**config.mk**
```make
export PLATFORM = ihp-sg13g2
export DESIGN_NAME = nios_switch_event_ctrl
export DESIGN_NICKNAME = d
export VERILOG_FILES = /design/src/rtl/nios_switch_event_ctrl.sv
export SDC_FILE = /design/constraint.sdc
export NUM_CORES = 1
export LEC_CHECK = 0
export BUFFER_PORTS_ARGS = -buffer_cell sg13g2_buf_2
export CAP_MARGIN = 15
export CORE_ASPECT_RATIO = 1.4
export CORE_MARGIN = 35
export CORE_UTILIZATION = 45
export CTS_CLUSTER_SIZE = 5
export DETAILED_ROUTE_END_ITERATION = 12
export GPL_ROUTABILITY_DRIVEN = 0
export PLACE_DENSITY = 0.76
export SLEW_MARGIN = 20
export SYNTH_ARGS = -nofsm -noshare
export SYNTH_HDL_FRONTEND = slang
export SYNTH_SLANG_ARGS = --single-unit
```
**constraint.sdc**
```tcl
create_clock -name clk -period 1.7 [get_ports clk]
set_clock_uncertainty 0.2 [all_clocks]
set_input_delay 0.51 -clock clk [delete_from_list [all_inputs] [get_ports clk]]
set_output_delay 0.51 -clock clk [all_outputs]
set_load 0.1 [all_outputs]
```
**src/rtl/nios_switch_event_ctrl.sv**
```systemverilog
// Avalon-MM master that services a switch edge-capture PIO on its own: programs irq_mask,
// answers the PIO irq by reading/clearing edge_capture and sampling levels, and queues events.
module nios_switch_event_ctrl #(
  parameter int               WIDTH      = 2,
  parameter int               FIFO_DEPTH = 4,
  parameter logic [WIDTH-1:0] INIT_MASK  = 2'b11
) (
  input  logic                          clk,
  input  logic                          reset_n,
  input  logic                          pio_irq,
  output logic [1:0]                    pio_address,
  output logic                          pio_chipselect,
  output logic                          pio_write_n,
  output logic [31:0]                   pio_writedata,
  input  logic [31:0]                   pio_readdata,
  input  logic [WIDTH-1:0]              cfg_mask,
  input  logic                          cfg_mask_wr,
  output logic                          evt_valid,
  input  logic                          evt_ready,
  output logic [WIDTH-1:0]              evt_capture,
  output logic [WIDTH-1:0]              evt_level,
  output logic [$clog2(FIFO_DEPTH):0]   evt_count,
  output logic                          overflow,
  input  logic                          overflow_clr
);

  localparam int PTR_W = $clog2(FIFO_DEPTH);

  localparam logic [1:0] ADDR_DATA = 2'd0;
  localparam logic [1:0] ADDR_MASK = 2'd2;
  localparam logic [1:0] ADDR_CAP  = 2'd3;

  localparam logic [PTR_W:0] PTR_ONE    = {{PTR_W{1'b0}}, 1'b1};
  localparam logic [PTR_W:0] FULL_COUNT = FIFO_DEPTH[PTR_W:0];

  typedef enum logic [2:0] {
    S_INIT, S_IDLE, S_MASK, S_RD_CAP, S_CLR_CAP, S_RD_DAT, S_PUSH
  } state_t;

  typedef struct packed {
    logic        cs;
    logic        wr_n;
    logic [1:0]  addr;
    logic [31:0] wdata;
  } bus_t;

  localparam bus_t BUS_IDLE = '{cs: 1'b0, wr_n: 1'b1, addr: ADDR_DATA, wdata: 32'd0};

  function automatic bus_t bus_write(input logic [1:0] addr, input logic [WIDTH-1:0] data);
    bus_t b;
    b.cs    = 1'b1;
    b.wr_n  = 1'b0;
    b.addr  = addr;
    b.wdata = {{(32-WIDTH){1'b0}}, data};
    return b;
  endfunction

  function automatic bus_t bus_read(input logic [1:0] addr);
    bus_t b;
    b.cs    = 1'b1;
    b.wr_n  = 1'b1;
    b.addr  = addr;
    b.wdata = 32'd0;
    return b;
  endfunction

  state_t           state, state_nxt;
  bus_t             bus, bus_nxt;
  logic [WIDTH-1:0] cap_reg;
  logic [WIDTH-1:0] mask_val;
  logic             mask_pend;

  logic [PTR_W:0]   wr_ptr, rd_ptr;
  logic [2*WIDTH-1:0] mem [FIFO_DEPTH];
  logic             full, push_req, push, pop, drop;
  logic [WIDTH-1:0] level_in;

  // Upper read-data bits carry nothing for a WIDTH-bit PIO.
  logic unused_readdata;
  assign unused_readdata = ^pio_readdata[31:WIDTH];

  // Bus outputs are registered from the next state, so the bus always shows the
  // access belonging to the state the FSM is in; INIT's write lands on the first IDLE cycle.
  // NOTE: every always_comb output gets a default first so no path can infer a latch.
  always_comb begin
    state_nxt = state;
    bus_nxt   = BUS_IDLE;
    unique case (state)
      S_INIT: begin
        state_nxt = S_IDLE;
        bus_nxt   = bus_write(ADDR_MASK, INIT_MASK);
      end
      S_IDLE: begin
        if (mask_pend) begin
          state_nxt = S_MASK;
          bus_nxt   = bus_write(ADDR_MASK, mask_val);
        end else if (pio_irq) begin
          state_nxt = S_RD_CAP;
          bus_nxt   = bus_read(ADDR_CAP);
        end
      end
      S_MASK:    state_nxt = S_IDLE;
      S_RD_CAP: begin
        state_nxt = S_CLR_CAP;
        bus_nxt   = bus_write(ADDR_CAP, '0);
      end
      S_CLR_CAP: begin
        state_nxt = S_RD_DAT;
        bus_nxt   = bus_read(ADDR_DATA);
      end
      S_RD_DAT:  state_nxt = S_PUSH;
      S_PUSH:    state_nxt = S_IDLE;
      default:   state_nxt = S_INIT;
    endcase
  end

  // NOTE: sequential state uses non-blocking assignments so every register samples pre-edge values.
  always_ff @(posedge clk or negedge reset_n) begin
    if (!reset_n) begin
      state <= S_INIT;
      bus   <= BUS_IDLE;
    end else begin
      state <= state_nxt;
      bus   <= bus_nxt;
    end
  end

  assign pio_chipselect = bus.cs;
  assign pio_write_n    = bus.wr_n;
  assign pio_address    = bus.addr;
  assign pio_writedata  = bus.wdata;

  // A pulse arriving while a pending write is being dispatched stays pending, so the newest value always reaches the PIO.
  always_ff @(posedge clk or negedge reset_n) begin
    if (!reset_n) begin
      mask_val  <= '0;
      mask_pend <= 1'b0;
    end else if (cfg_mask_wr) begin
      mask_val  <= cfg_mask;
      mask_pend <= 1'b1;
    end else if (state == S_IDLE && mask_pend) begin
      mask_pend <= 1'b0;
    end
  end

  always_ff @(posedge clk or negedge reset_n) begin
    if (!reset_n) begin
      cap_reg <= '0;
    end else if (state == S_CLR_CAP) begin
      cap_reg <= pio_readdata[WIDTH-1:0];
    end
  end

  // Event FIFO: first-word-fall-through, occupancy from pointers with an extra wrap bit.
  assign level_in  = pio_readdata[WIDTH-1:0];
  assign evt_count = wr_ptr - rd_ptr;
  assign evt_valid = (evt_count != '0);
  assign full      = (evt_count == FULL_COUNT);
  assign pop       = evt_valid & evt_ready;
  assign push_req  = (state == S_PUSH) && (cap_reg != '0);
  assign push      = push_req & (~full | pop);
  assign drop      = push_req & full & ~pop;

  always_ff @(posedge clk or negedge reset_n) begin
    if (!reset_n) begin
      wr_ptr <= '0;
      rd_ptr <= '0;
    end else begin
      if (push) wr_ptr <= wr_ptr + PTR_ONE;
      if (pop)  rd_ptr <= rd_ptr + PTR_ONE;
    end
  end

  // NOTE: storage is not reset; the pointers alone define which entries are valid.
  always_ff @(posedge clk) begin
    if (push) mem[wr_ptr[PTR_W-1:0]] <= {cap_reg, level_in};
  end

  assign {evt_capture, evt_level} = mem[rd_ptr[PTR_W-1:0]];

  always_ff @(posedge clk or negedge reset_n) begin
    if (!reset_n) begin
      overflow <= 1'b0;
    end else if (drop) begin
      overflow <= 1'b1;
    end else if (overflow_clr) begin
      overflow <= 1'b0;
    end
  end

endmodule

```
==> results of run 1 <==
critical path: cells and delay by family, from the launching register on:
family	cells	cell delay, ps
buffers and inverters	1	140
DFF	1	200
xor gates and xnor gates	2	420
layout by cell type (no fill, tap or decap), types with 5 or more instances in the layout:
cell,n
buf_8,6
buf_1,18
tielo,30
nand4_1,5
buf_2,21
tiehi,16
inv_1,9
dfrbpq_1,33
mux2_1,20
buf_4,10
nor3_1,5
nand2b_1,5
xnor2_1,9
area by class of cell:
class / instances / area share (%)
tie: 46 / 8.27
clock inverter: 3 / 0.404
clock buffer: 13 / 3.95
multi-input combinational: 78 / 27.0
inverter: 6 / 0.809
sequential: 37 / 45.1
timing repair buffer: 45 / 14.5
metrics by stage:
step / hold WS (ps) / area [um^2] / setup TNS [ps] / cells
3_5_place_dp: 88.6 / 3670 / 0 / 201
6_report: 105 / 4040 / 0 / 228
4_1_cts: 103 / 3910 / -27.9 / 221
5_1_grt: 114 / 4040 / -235 / 228
3_3_place_gp: 81.1 / 3670 / 0 / 201
2_1_floorplan: 68.1 / 3620 / -8120 / 203
power groups by stage:
stage          Combinational, mW  Clock [mW]  Sequential (mW)
2_1_floorplan               1.36           0             1.94
3_3_place_gp                2.07           0             1.84
3_5_place_dp                2.08           0             1.85
4_1_cts                     2.16       0.435             1.83
5_1_grt                     2.41       0.475             1.84
6_report                    2.29       0.421             1.82
how the worst max path moves through the flow:
stage / start / to / cells after the start / slack [ps]
2_1_floorplan: rd_ptr[0]$_DFFE_PN0P_ / evt_valid / 3 / -590
3_3_place_gp: evt_ready / mem[3][1]$_DFFE_PP_ / 4 / 10
3_5_place_dp: evt_ready / mem[3][0]$_DFFE_PP_ / 4 / 20
4_1_cts: rd_ptr[0]$_DFFE_PN0P_ / evt_count[2] / 4 / -30
5_1_grt: rd_ptr[0]$_DFFE_PN0P_ / evt_count[2] / 4 / -50
6_report: wr_ptr[2]$_DFFE_PN0P_ / evt_count[2] / 3 / 20
timing repair:
| item | CTS | global route |
|---|---|---|
| pin swaps | 1 | 1 |
| setup buffers | 4 | 7 |
| setup endpoints to repair | 7 | 5 |
| resized for setup | 9 | 9 |
logic make-up after synthesis:
family / after synthesis / share of synthesized area [%]
AOI/OAI and AO/OA: 7 / 1.94
xor gates and xnor gates: 12 / 5.32
buffers and inverters: 42 / 11.1
DFF: 37 / 55.3
muxes: 24 / 15.7
other: 2 / 0.443
and+or+nand+nor: 35 / 10.1
metal layers:
metal	GRT usage, %	vias up
Metal1	-	628
Metal2	8.37	494
Metal3	5.84	8
Metal4	0	0
Metal5	0	-
==> results.tsv, run 1 <==
stage	metric	value	unit
outcome	outcome	finished, final reports clean	
routing	Metal2 WL	3.36	mm
layout	NumNets Final	263	
routing	wire length per cell	27.0	um
floorplanning	core area	0.00680	mm^2
synthesis	cell taking the most area after synthesis	dfrbpq_1	
clock_network	Root Driver	buf_4	
power_and_ir_drop	Psw	1.69	mW
routing	Vias	1130	
power_and_ir_drop	Comb pwr share	50.6	%
power_and_ir_drop	Peak supply drop	6.00	mV
timing	# setup viols final	0	
clock_network	worst skew pair latency	220	ps
timing	max-fanout violation count	0	
synthesis	synth cell count leaders	dfrbpq_1, buf_1, mux2_1, xnor2_1, inv_1	
routing	Remaining DRCs	0	
placement	pre-CTS setup slack	23.3	ps
routing	Metal4 Wirelength	25	um
clock_network	CTS hold repair buffers	0	
timing	Max Freq	594	MHz
setup_path	R2R cell count	4	
floorplanning	# Taps	0	
floorplanning	num ports	85	
routing	Routed WL	6.17	mm
floorplanning	die height	171	um
synthesis	Top FF cell, synth	dfrbpq_1	
floorplanning	number of core rows	25	
power_and_ir_drop	Flop pwr share	40.1	%
min_path	WHS Path Cells	1	
placement	PortBufs	24	
routing	uppermost layer routed	Metal4	
global_route	vias in the first global route	1195	
synthesis	Ys Warns	1	
clock_network	clk slew on worst S/H paths	40	ps
setup_path	CP Data Required Time	990	ps
global_route	global-route wire length before repair	8.82	mm
floorplanning	die area	0.0243	mm^2
placement	DP Wirelength	4.93	mm
routing	WL Metal3	2.78	mm
global_route	largest net degree at the start of global routing	9	
routing	first-pass iteration count of the detailed router	4	
routing	vias per cell	4.96	
synthesis	register area share after synthesis	55.3	%
synthesis	mean post-synth cell area	20.6	um^2
timing	Worst slew margin	83.5	%
floorplanning	Die Width	142	um
clock_network	number of clock sinks	37	
setup_path	crit-path cells	xnor2_1 > xor2_1 > buf_16	
power_and_ir_drop	power density over cell area	1120	mW/mm^2
power_and_ir_drop	Switching Share	37.4	%
setup_path	CP max FO	3	
min_path	Hold Startpoint	wr_ptr[2]$_DFFE_PN0P_	
min_path	Min-Delay Path Class	register to register	
routing	antenna viol nets, final	0	
global_route	Overflow after GRT	0	
power_and_ir_drop	Clk pwr share	9.3	%
power_and_ir_drop	Leak	201	nW
layout	Fill cells	348	
setup_path	worst r2r dst	mem[3][0]$_DFFE_PP_	
synthesis	#FFs+latches synth	37	
job	max-cap violations	0	
timing	final period utilization	99.1	%
layout	Syn-to-layout area delta	23.3	%
synthesis	cell with the most instances after synthesis	dfrbpq_1	
power_and_ir_drop	total power	4.53	mW
synthesis	synth top area cells	dfrbpq_1, mux2_1, buf_1	
setup_path	r2r startpoint	state[1]$_DFFE_PN0P_	
synthesis	Post-Syn Area	0.00328	mm^2
layout	share of layout cells above drive strength 1	20.2	%
setup_path	crit path DAT	970	ps
clock_network	CTS Buffer Depth	2	
setup_path	CP endpoint kind	output port	
synthesis	Synth top area share	55.3	%
setup_path	Crit Path Category	register to output port	
min_path	WHS Endpoint	wr_ptr[2]$_DFFE_PN0P_	
layout	Largest register FFs	16	
clock_network	CTS buffer count	9	
global_route	antenna violations before repair	0	
timing	Slew Limit Fails	0	
setup_path	startpoint types	register	
routing	initial DRC count	53	
synthesis	Yosys cell types	27	
timing	setup slack after layout	15.7	ps
setup_path	slowest CP cell	xor2_1	
layout	fin util	59.4	%
layout	Multi-input gate area	0.00109	mm^2
timing	Hold Vio Cnt, Final	0	
power_and_ir_drop	Pint	2.84	mW
clock_network	CTS tree	done	
global_route	gr usage total	3.49	%
layout	Inserted Diodes	0	
clock_network	Max H-tree Level	3	
layout	Storage cell area	0.00182	mm^2
timing	minimum clock period	1680	ps
setup_path	r2r setup slk	110	ps
setup_path	critical path's largest stage delay	240	ps
timing	RSZ-0062 raised after global routing	true	
timing	Least-Margin Pin Slew	413	ps
floorplanning	Initial Utilization	48.2	%
synthesis	Post-Synthesis Cells	159	
No activity file was read; power rests on OpenSTA's default activity.
==> run 2, diff against run 1 <==
--- a/config.mk
+++ b/config.mk
@@ -5,6 +5,7 @@
 export SDC_FILE = /design/constraint.sdc
 export NUM_CORES = 1
 export LEC_CHECK = 0
+export ABC_AREA = 1
 export BUFFER_PORTS_ARGS = -buffer_cell sg13g2_buf_2
 export CAP_MARGIN = 15
 export CORE_ASPECT_RATIO = 1.4
@@ -13,7 +14,7 @@
 export CTS_CLUSTER_SIZE = 5
 export DETAILED_ROUTE_END_ITERATION = 12
 export GPL_ROUTABILITY_DRIVEN = 0
-export PLACE_DENSITY = 0.76
+export PLACE_DENSITY = 0.74
 export SLEW_MARGIN = 20
 export SYNTH_ARGS = -nofsm -noshare
 export SYNTH_HDL_FRONTEND = slang
==> results.tsv, run 2 <==
stage	metric	value	unit	change
clock_network	number of clock sinks	37		unchanged
clock_network	CTS buffer count	9		unchanged
synthesis	Post-Syn Area	0.00356	mm^2	+8.7%
min_path	WHS Endpoint	mem[0][2]$_DFFE_PP_		
layout	NumNets Final	356		+35%
synthesis	largest family of logic cells by synthesized area	simple AND/OR/NAND/NOR gates		
synthesis	synth top area cells	dfrbpq_1, nand2_1, buf_1		
job	max-cap violations	0		unchanged
global_route	gr usage total	4.12	%	+0.63 points
synthesis	cell taking the most area after synthesis	dfrbpq_1		
layout	Design Area, Final	0.00445	mm^2	+10%
power_and_ir_drop	power density over cell area	1110	mW/mm^2	-1.2%
synthesis	register area share after synthesis	50.9	%	-4.5 points
placement	DP Wirelength	6.17	mm	+25%
setup_path	critical path's largest stage delay	260	ps	+20 ps
layout	Largest register FFs	16		unchanged
floorplanning	# Taps	0		unchanged
setup_path	CP max FO	7		+4
clock_network	worst skew pair latency	220	ps	about the same
layout	share of layout cells above drive strength 1	17.8	%	-2.4 points
global_route	antenna violations before repair	0		unchanged
timing	Hold Vio Cnt, Final	0		unchanged
synthesis	Top FF cell, synth	dfrbpq_1		
timing	setup_tns	0	ps	unchanged
placement	placed insts	291		+45%
layout	Syn-to-layout area delta	24.9	%	
timing	RSZ-0062 raised after global routing	true		
routing	Metal4 Wirelength	196	um	+680%
routing	initial DRC count	77		+45%
routing	Routed WL	7.57	mm	+23%
synthesis	cell with the most instances after synthesis	nand2_1		
synthesis	Ys Warns	1		unchanged
routing	first-pass iteration count of the detailed router	5		+1
global_route	global-route wire length before repair	11.6	mm	+32%
routing	wire length per cell	23.6	um	-13%
setup_path	r2r startpoint	cap_reg[0]$_DFFE_PN0P_		
setup_path	Crit Path Category	register to output port		
routing	Remaining DRCs	0		unchanged
timing	final period utilization	99.4	%	+0.28 points
synthesis	Post-Synthesis Cells	242		+52%
routing	Vias	1603		+42%
synthesis	post-synthesis simple-gate area fraction	28.2	%	+18 points
routing	antenna viol nets, final	0		unchanged
power_and_ir_drop	Leak	219	nW	+8.9%
setup_path	CP Data Required Time	990	ps	about the same
floorplanning	num ports	85		unchanged
synthesis	mux cell area share after synthesis	1.02	%	-15 points
timing	Max Freq	592	MHz	-0.29%
clock_network	Root Driver	buf_4		
floorplanning	die height	175	um	+2.5%
synthesis	Synth top area share	50.9	%	-4.5 points
global_route	Overflow after GRT	0		unchanged
synthesis	Compound-Gate Fraction of Synth Area	4.53	%	+2.6 points
setup_path	CP endpoint kind	output port		
floorplanning	die area	0.0255	mm^2	+4.8%
timing	Slew Limit Fails	0		unchanged
min_path	Min-Delay Path Class	register to register		
layout	Final Non-Filler Cells	321		+41%
floorplanning	number of core rows	27		+8.0%
outcome	outcome	finished, final reports clean		
floorplanning	Initial Utilization	46.6	%	-1.5 points
setup_path	startpoint types	register		
routing	uppermost layer routed	Metal4		
layout	most common cell after layout, fill and taps aside	nand2_1		
synthesis	synth cell count leaders	nand2_1, dfrbpq_1, buf_1, nand3_1, inv_1		
setup_path	crit path from	rd_ptr[0]$_DFFE_PN0P_		
placement	PortBufs	24		unchanged
timing	max-fanout violation count	0		unchanged
layout	commonest cells after routing, fill and taps aside	nand2_1, dfrbpq_1, tielo, buf_1, nand3_1		
routing	Metal2 WL	4.44	mm	+32%
synthesis	mean post-synth cell area	14.7	um^2	-29%
routing	WL Metal3	2.94	mm	+5.8%
global_route	vias in the first global route	1663		+39%
routing	vias per cell	4.99		+0.76%
synthesis	Yosys cell types	21		-22%
min_path	Hold Startpoint	mem[0][2]$_DFFE_PP_		
clock_network	CTS tree	done		
clock_network	Max H-tree Level	3		unchanged
setup_path	worst r2r dst	mem[1][1]$_DFFE_PP_		
timing	# setup viols final	0		unchanged
clock_network	CTS Buffer Depth	2		unchanged
setup_path	slowest CP cell	dfrbpq_2		
floorplanning	core area	0.00764	mm^2	+12%
synthesis	#FFs+latches synth	37		unchanged
global_route	largest net degree at the start of global routing	9		unchanged
setup_path	r2r setup slk	160	ps	+50 ps
placement	placed cell areas	0.00405	mm^2	+10%
setup_path	crit path DAT	980	ps	about the same
floorplanning	Die Width	145	um	+2.2%
layout	Inserted Diodes	0		unchanged
timing	Worst slew margin	81.4	%	-2.2 points
power_and_ir_drop	Peak supply drop	9.90	mV	+65%
timing	minimum clock period	1690	ps	+4.83 ps
timing	Least-Margin Pin Slew	468	ps	+55.0 ps
clock_network	clk slew on worst S/H paths	40	ps	about the same
min_path	WHS Path Cells	2		+1
setup_path	crit-path cells	nand2_2 > a21oi_2 > xnor2_1 > nand2b_2 > buf_16		
synthesis	XOR/XNOR Fraction of Synth Area	3.67	%	-1.6 points
layout	Fill cells	435		+25%
setup_path	R2R cell count	6		+2
==> run 2: cell types whose count changed in the layout (fill, tap and decap cells not counted), moves of 4 or more <==
cell | before | now
nand2_1 | 3 | 56
nand3_1 | 2 | 22
mux2_1 | 20 | 2
nand4_1 | 5 | 16
buf_1 | 18 | 26
inv_1 | 9 | 17
nor2_1 | 2 | 9
o21ai_1 | 4 | 11
mux4_1 | 4 | 0
nand2b_1 | 5 | 9
==> run 2: power breakdown <==
group | total (mW) | internal (mW) | switching, mW
logic | 2.66 | 0.962 | 1.70
registers | 1.84 | 1.67 | 0.174
clock network | 0.429 | 0.225 | 0.204
total | 4.93 | 2.86 | 2.08
==> run 2: cell type report <==
class / instances / area, um^2 / share of cell area (%)
inverter: 18 / 109 / 2.45
multi-input combinational: 149 / 1360 / 30.5
sequential: 37 / 1820 / 40.9
clock inverter: 3 / 16.3 / 0.367
tie: 46 / 334 / 7.50
timing repair buffer: 55 / 655 / 14.7
clock buffer: 13 / 160 / 3.59
==> run 2: worst max path at each step <==
stage | to | cells past startpoint
3_3_place_gp | mem[3][0]$_DFFE_PP_ | 7
5_1_grt | evt_valid | 5
6_report | evt_valid | 5
2_1_floorplan | evt_valid | 5
3_5_place_dp | mem[3][1]$_DFFE_PP_ | 7
4_1_cts | evt_valid | 5
==> run 2: what timing repair did <==
item / in CTS / in global routing
hold buffers: 0 / 0
pin swaps: 4 / 11
endpoints found under the setup margin: 7 / 12
gates cloned: 0 / 0
endpoints found under the hold margin: 0 / 0
gates resized for setup: 6 / 12
setup buffers: 8 / 6
==> run 2: cells by family after synthesis <==
logic type,Yosys count
AOI/OAI and AO/OA,17
muxes,2
buffers and inverters,54
other,2
DFF,37
and+or+nand+nor,121
xor gates and xnor gates,9
==> run 2: stage by stage <==
| step | setup slack (ps) | utilization, % | hold slack [ps] | power, mW |
|---|---|---|---|---|
| 6_report | 10.8 | 58.2 | 88.2 | 4.93 |
| 5_1_grt | -72.0 | 58.2 | 105 | 5.17 |
| 4_1_cts | -24.9 | 56.5 | 88.7 | 4.76 |
| 3_5_place_dp | 63.6 | 53.0 | 76.1 | 4.23 |
| 3_3_place_gp | 105 | 53.0 | 72.6 | 4.19 |
| 2_1_floorplan | -589 | - | 63.4 | 3.56 |
==> run 2: critical path: cells and delay by family, from the launching register on <==
family | cells | cell delay (ps)
compound gates | 1 | 80
xor+xnor | 1 | 100
buf+inv | 1 | 110
flops | 1 | 260
simple gates | 2 | 220
==> run 2: layer usage <==
metal   vias up  global-route usage [%]
Metal1      896                       -
Metal2      677                    11.3
Metal3       30                    5.78
Metal4        0                       0
Metal5        -                       0
==> run 3, diff against run 2 <==
--- a/config.mk
+++ b/config.mk
@@ -14,7 +14,7 @@
 export CTS_CLUSTER_SIZE = 5
 export DETAILED_ROUTE_END_ITERATION = 12
 export GPL_ROUTABILITY_DRIVEN = 0
-export PLACE_DENSITY = 0.74
+export PLACE_DENSITY = 0.73
 export SLEW_MARGIN = 20
 export SYNTH_ARGS = -nofsm -noshare
 export SYNTH_HDL_FRONTEND = slang
==> results.tsv, run 3 (same netlist as run 2, synthesis figures left out) <==
stage	metric	value	unit	change
outcome	outcome	complete, but fails checks		
outcome	failing checks	negative setup slack		
global_route	largest net degree at the start of global routing	9		unchanged
layout	NumNets Final	357		+0.28%
floorplanning	die area	0.0255	mm^2	unchanged
min_path	WHS Endpoint	mem[0][3]$_DFFE_PP_		
power_and_ir_drop	Comb pwr share	54.1	%	about the same
routing	antenna viol nets, final	0		unchanged
min_path	WHS Path Cells	2		unchanged
setup_path	startpoint types	register		
power_and_ir_drop	Switching Share	42.4	%	+0.25 points
setup_path	worst r2r dst	mem[1][2]$_DFFE_PP_		
floorplanning	Initial Utilization	46.6	%	unchanged
timing	Worst slew margin	87.3	%	+5.9 points
timing	setup_tns	-6.03	ps	-6.03 ps
clock_network	CTS tree	done		
min_path	Min-Delay Path Class	register to register		
timing	# setup viols final	1		+1
timing	final period utilization	100	%	+0.99 points
layout	Final Non-Filler Cells	322		+0.31%
power_and_ir_drop	Flop pwr share	37.2	%	about the same
timing	Max Freq	586	MHz	-0.99%
placement	DP Wirelength	6.14	mm	-0.52%
layout	Storage cell area	0.00182	mm^2	+0.20%
min_path	Hold Startpoint	mem[0][3]$_DFFE_PP_		
global_route	Overflow after GRT	0		unchanged
floorplanning	# Taps	0		unchanged
clock_network	worst skew pair latency	220	ps	about the same
power_and_ir_drop	Clk pwr share	8.7	%	about the same
setup_path	R2R cell count	11		+5
timing	Hold Vio Cnt, Final	0		unchanged
global_route	antenna violations before repair	0		unchanged
setup_path	crit path DAT	1000	ps	+20 ps
power_and_ir_drop	power density over cell area	1120	mW/mm^2	+0.90%
clock_network	CTS Buffer Depth	2		unchanged
routing	Remaining DRCs	0		unchanged
layout	share of layout cells above drive strength 1	16.1	%	-1.6 points
setup_path	CP endpoint kind	output port		
layout	Fill cells	412		-5.3%
layout	Multi-input gate area	0.00135	mm^2	-0.27%
placement	placed insts	290		-0.34%
routing	Metal4 Wirelength	180	um	-8.2%
global_route	global-route wire length before repair	11.2	mm	-3.3%
global_route	vias in the first global route	1608		-3.3%
layout	commonest cells after routing, fill and taps aside	nand2_1, buf_1, dfrbpq_1, tielo, nand3_1		
routing	Vias	1651		+3.0%
clock_network	CTS buffer count	9		unchanged
layout	fin util	57.9	%	-0.33 points
clock_network	number of clock sinks	37		unchanged
floorplanning	core area	0.00764	mm^2	unchanged
layout	most common cell after layout, fill and taps aside	nand2_1		
timing	Least-Margin Pin Slew	319	ps	-148 ps
setup_path	CP Data Required Time	990	ps	about the same
clock_network	Root Driver	buf_4		
clock_network	clk slew on worst S/H paths	40	ps	about the same
routing	first-pass iteration count of the detailed router	4		-1
timing	RSZ-0062 raised after global routing	true		
job	max-cap violations	0		unchanged
routing	wire length per cell	23.6	um	about the same
setup_path	CP max FO	4		-3
timing	setup slack after layout	-6.03	ps	-16.9 ps
placement	pre-CTS setup slack	104	ps	+40.6 ps
layout	Syn-to-layout area delta	24.2	%	
timing	max-fanout violation count	0		unchanged
clock_network	Max H-tree Level	3		unchanged
power_and_ir_drop	Pint	2.85	mW	-0.11%
power_and_ir_drop	Leak	224	nW	+2.5%
layout	Largest register FFs	16		unchanged
layout	Inserted Diodes	0		unchanged
setup_path	r2r startpoint	wr_ptr[0]$_DFFE_PN0P_		
placement	PortBufs	24		unchanged
clock_network	CTS hold repair buffers	0		unchanged
routing	Metal2 WL	4.34	mm	-2.1%
floorplanning	Die Width	145	um	unchanged
floorplanning	num ports	85		unchanged
power_and_ir_drop	total power	4.95	mW	+0.33%
timing	Slew Limit Fails	0		unchanged
timing	minimum clock period	1710	ps	+16.9 ps
routing	Routed WL	7.60	mm	+0.33%
setup_path	r2r setup slk	210	ps	+50 ps
global_route	gr usage total	4.05	%	-0.065 points
routing	WL Metal3	3.07	mm	+4.5%
floorplanning	number of core rows	27		unchanged
setup_path	Crit Path Category	register to output port		
power_and_ir_drop	Peak supply drop	8.10	mV	-18%
routing	initial DRC count	101		+31%
routing	vias per cell	5.13		+2.7%
floorplanning	die height	175	um	unchanged
power_and_ir_drop	Psw	2.10	mW	+0.93%
run 3: changes by cell type in the layout (fill, tap and decap cells not counted), moves of 2 or more:
cell and delta:
buf_1 +6, buf_4 -2, inv_2 -2, buf_2 -2
dfrbpq_2 +2, dfrbpq_1 -2
run 3: per-layer routing:
layer | vias up | share of wire [%] | track usage, %
Metal3 | 38 | 40 | 5.68
Metal4 | 0 | 2.4 | 0
Metal5 | - | 0 | 0
Metal2 | 715 | 57 | 11.1
Metal1 | 898 | - | -
run 3: timing repair:
item | CTS | global route
gates resized for setup | 5 | 9
pin swaps | 7 | 6
endpoints found under the setup margin | 7 | 8
hold endpoints to repair | 0 | 0
gates cloned | 0 | 0
setup buffers | 10 | 6
run 3: through the flow:
step / cell area, um^2 / hold slack [ps]
after floorplan: 3910 / 63.4
after global placement: 4060 / 73.1
after detailed placement: 4060 / 76.0
after CTS: 4330 / 88.6
after global routing: 4430 / 101
final: 4430 / 86.3
run 3: area by class of cell:
type	count	area share, %
flip-flops and latches	37	41.2
inverters	18	2.50
clock inverters	3	0.369
clock buffers	13	3.61
multi-input cells	149	30.6
repair buffers	56	14.2
tie cells	46	7.54
run 3: worst max path at each step:
stage,cells after the start,start,end
after floorplan,5,rd_ptr[0]$_DFFE_PN0P_,evt_valid
after global placement,5,rd_ptr[0]$_DFFE_PN0P_,evt_valid
after detailed placement,5,rd_ptr[0]$_DFFE_PN0P_,evt_valid
after CTS,5,rd_ptr[1]$_DFFE_PN0P_,evt_valid
after global routing,6,wr_ptr[1]$_DFFE_PN0P_,evt_valid
final,6,wr_ptr[1]$_DFFE_PN0P_,evt_valid
run 3: power by group through the flow:
stage	registers [mW]	logic (mW)	clock network, mW
detailed placement	1.87	2.43	0
CTS	1.84	2.52	0.441
finish	1.84	2.68	0.429
global route	1.87	2.84	0.479
floorplan	1.96	1.60	0
global placement	1.86	2.38	0
run 3: worst max-delay path, stage by stage, from the launching register on:
cell and delay, ps:
dfrbpq_2 220, inv_4 40, nor2_2 60, a21oi_2 40, xnor2_1 120, nand2b_2 170, buf_16 110
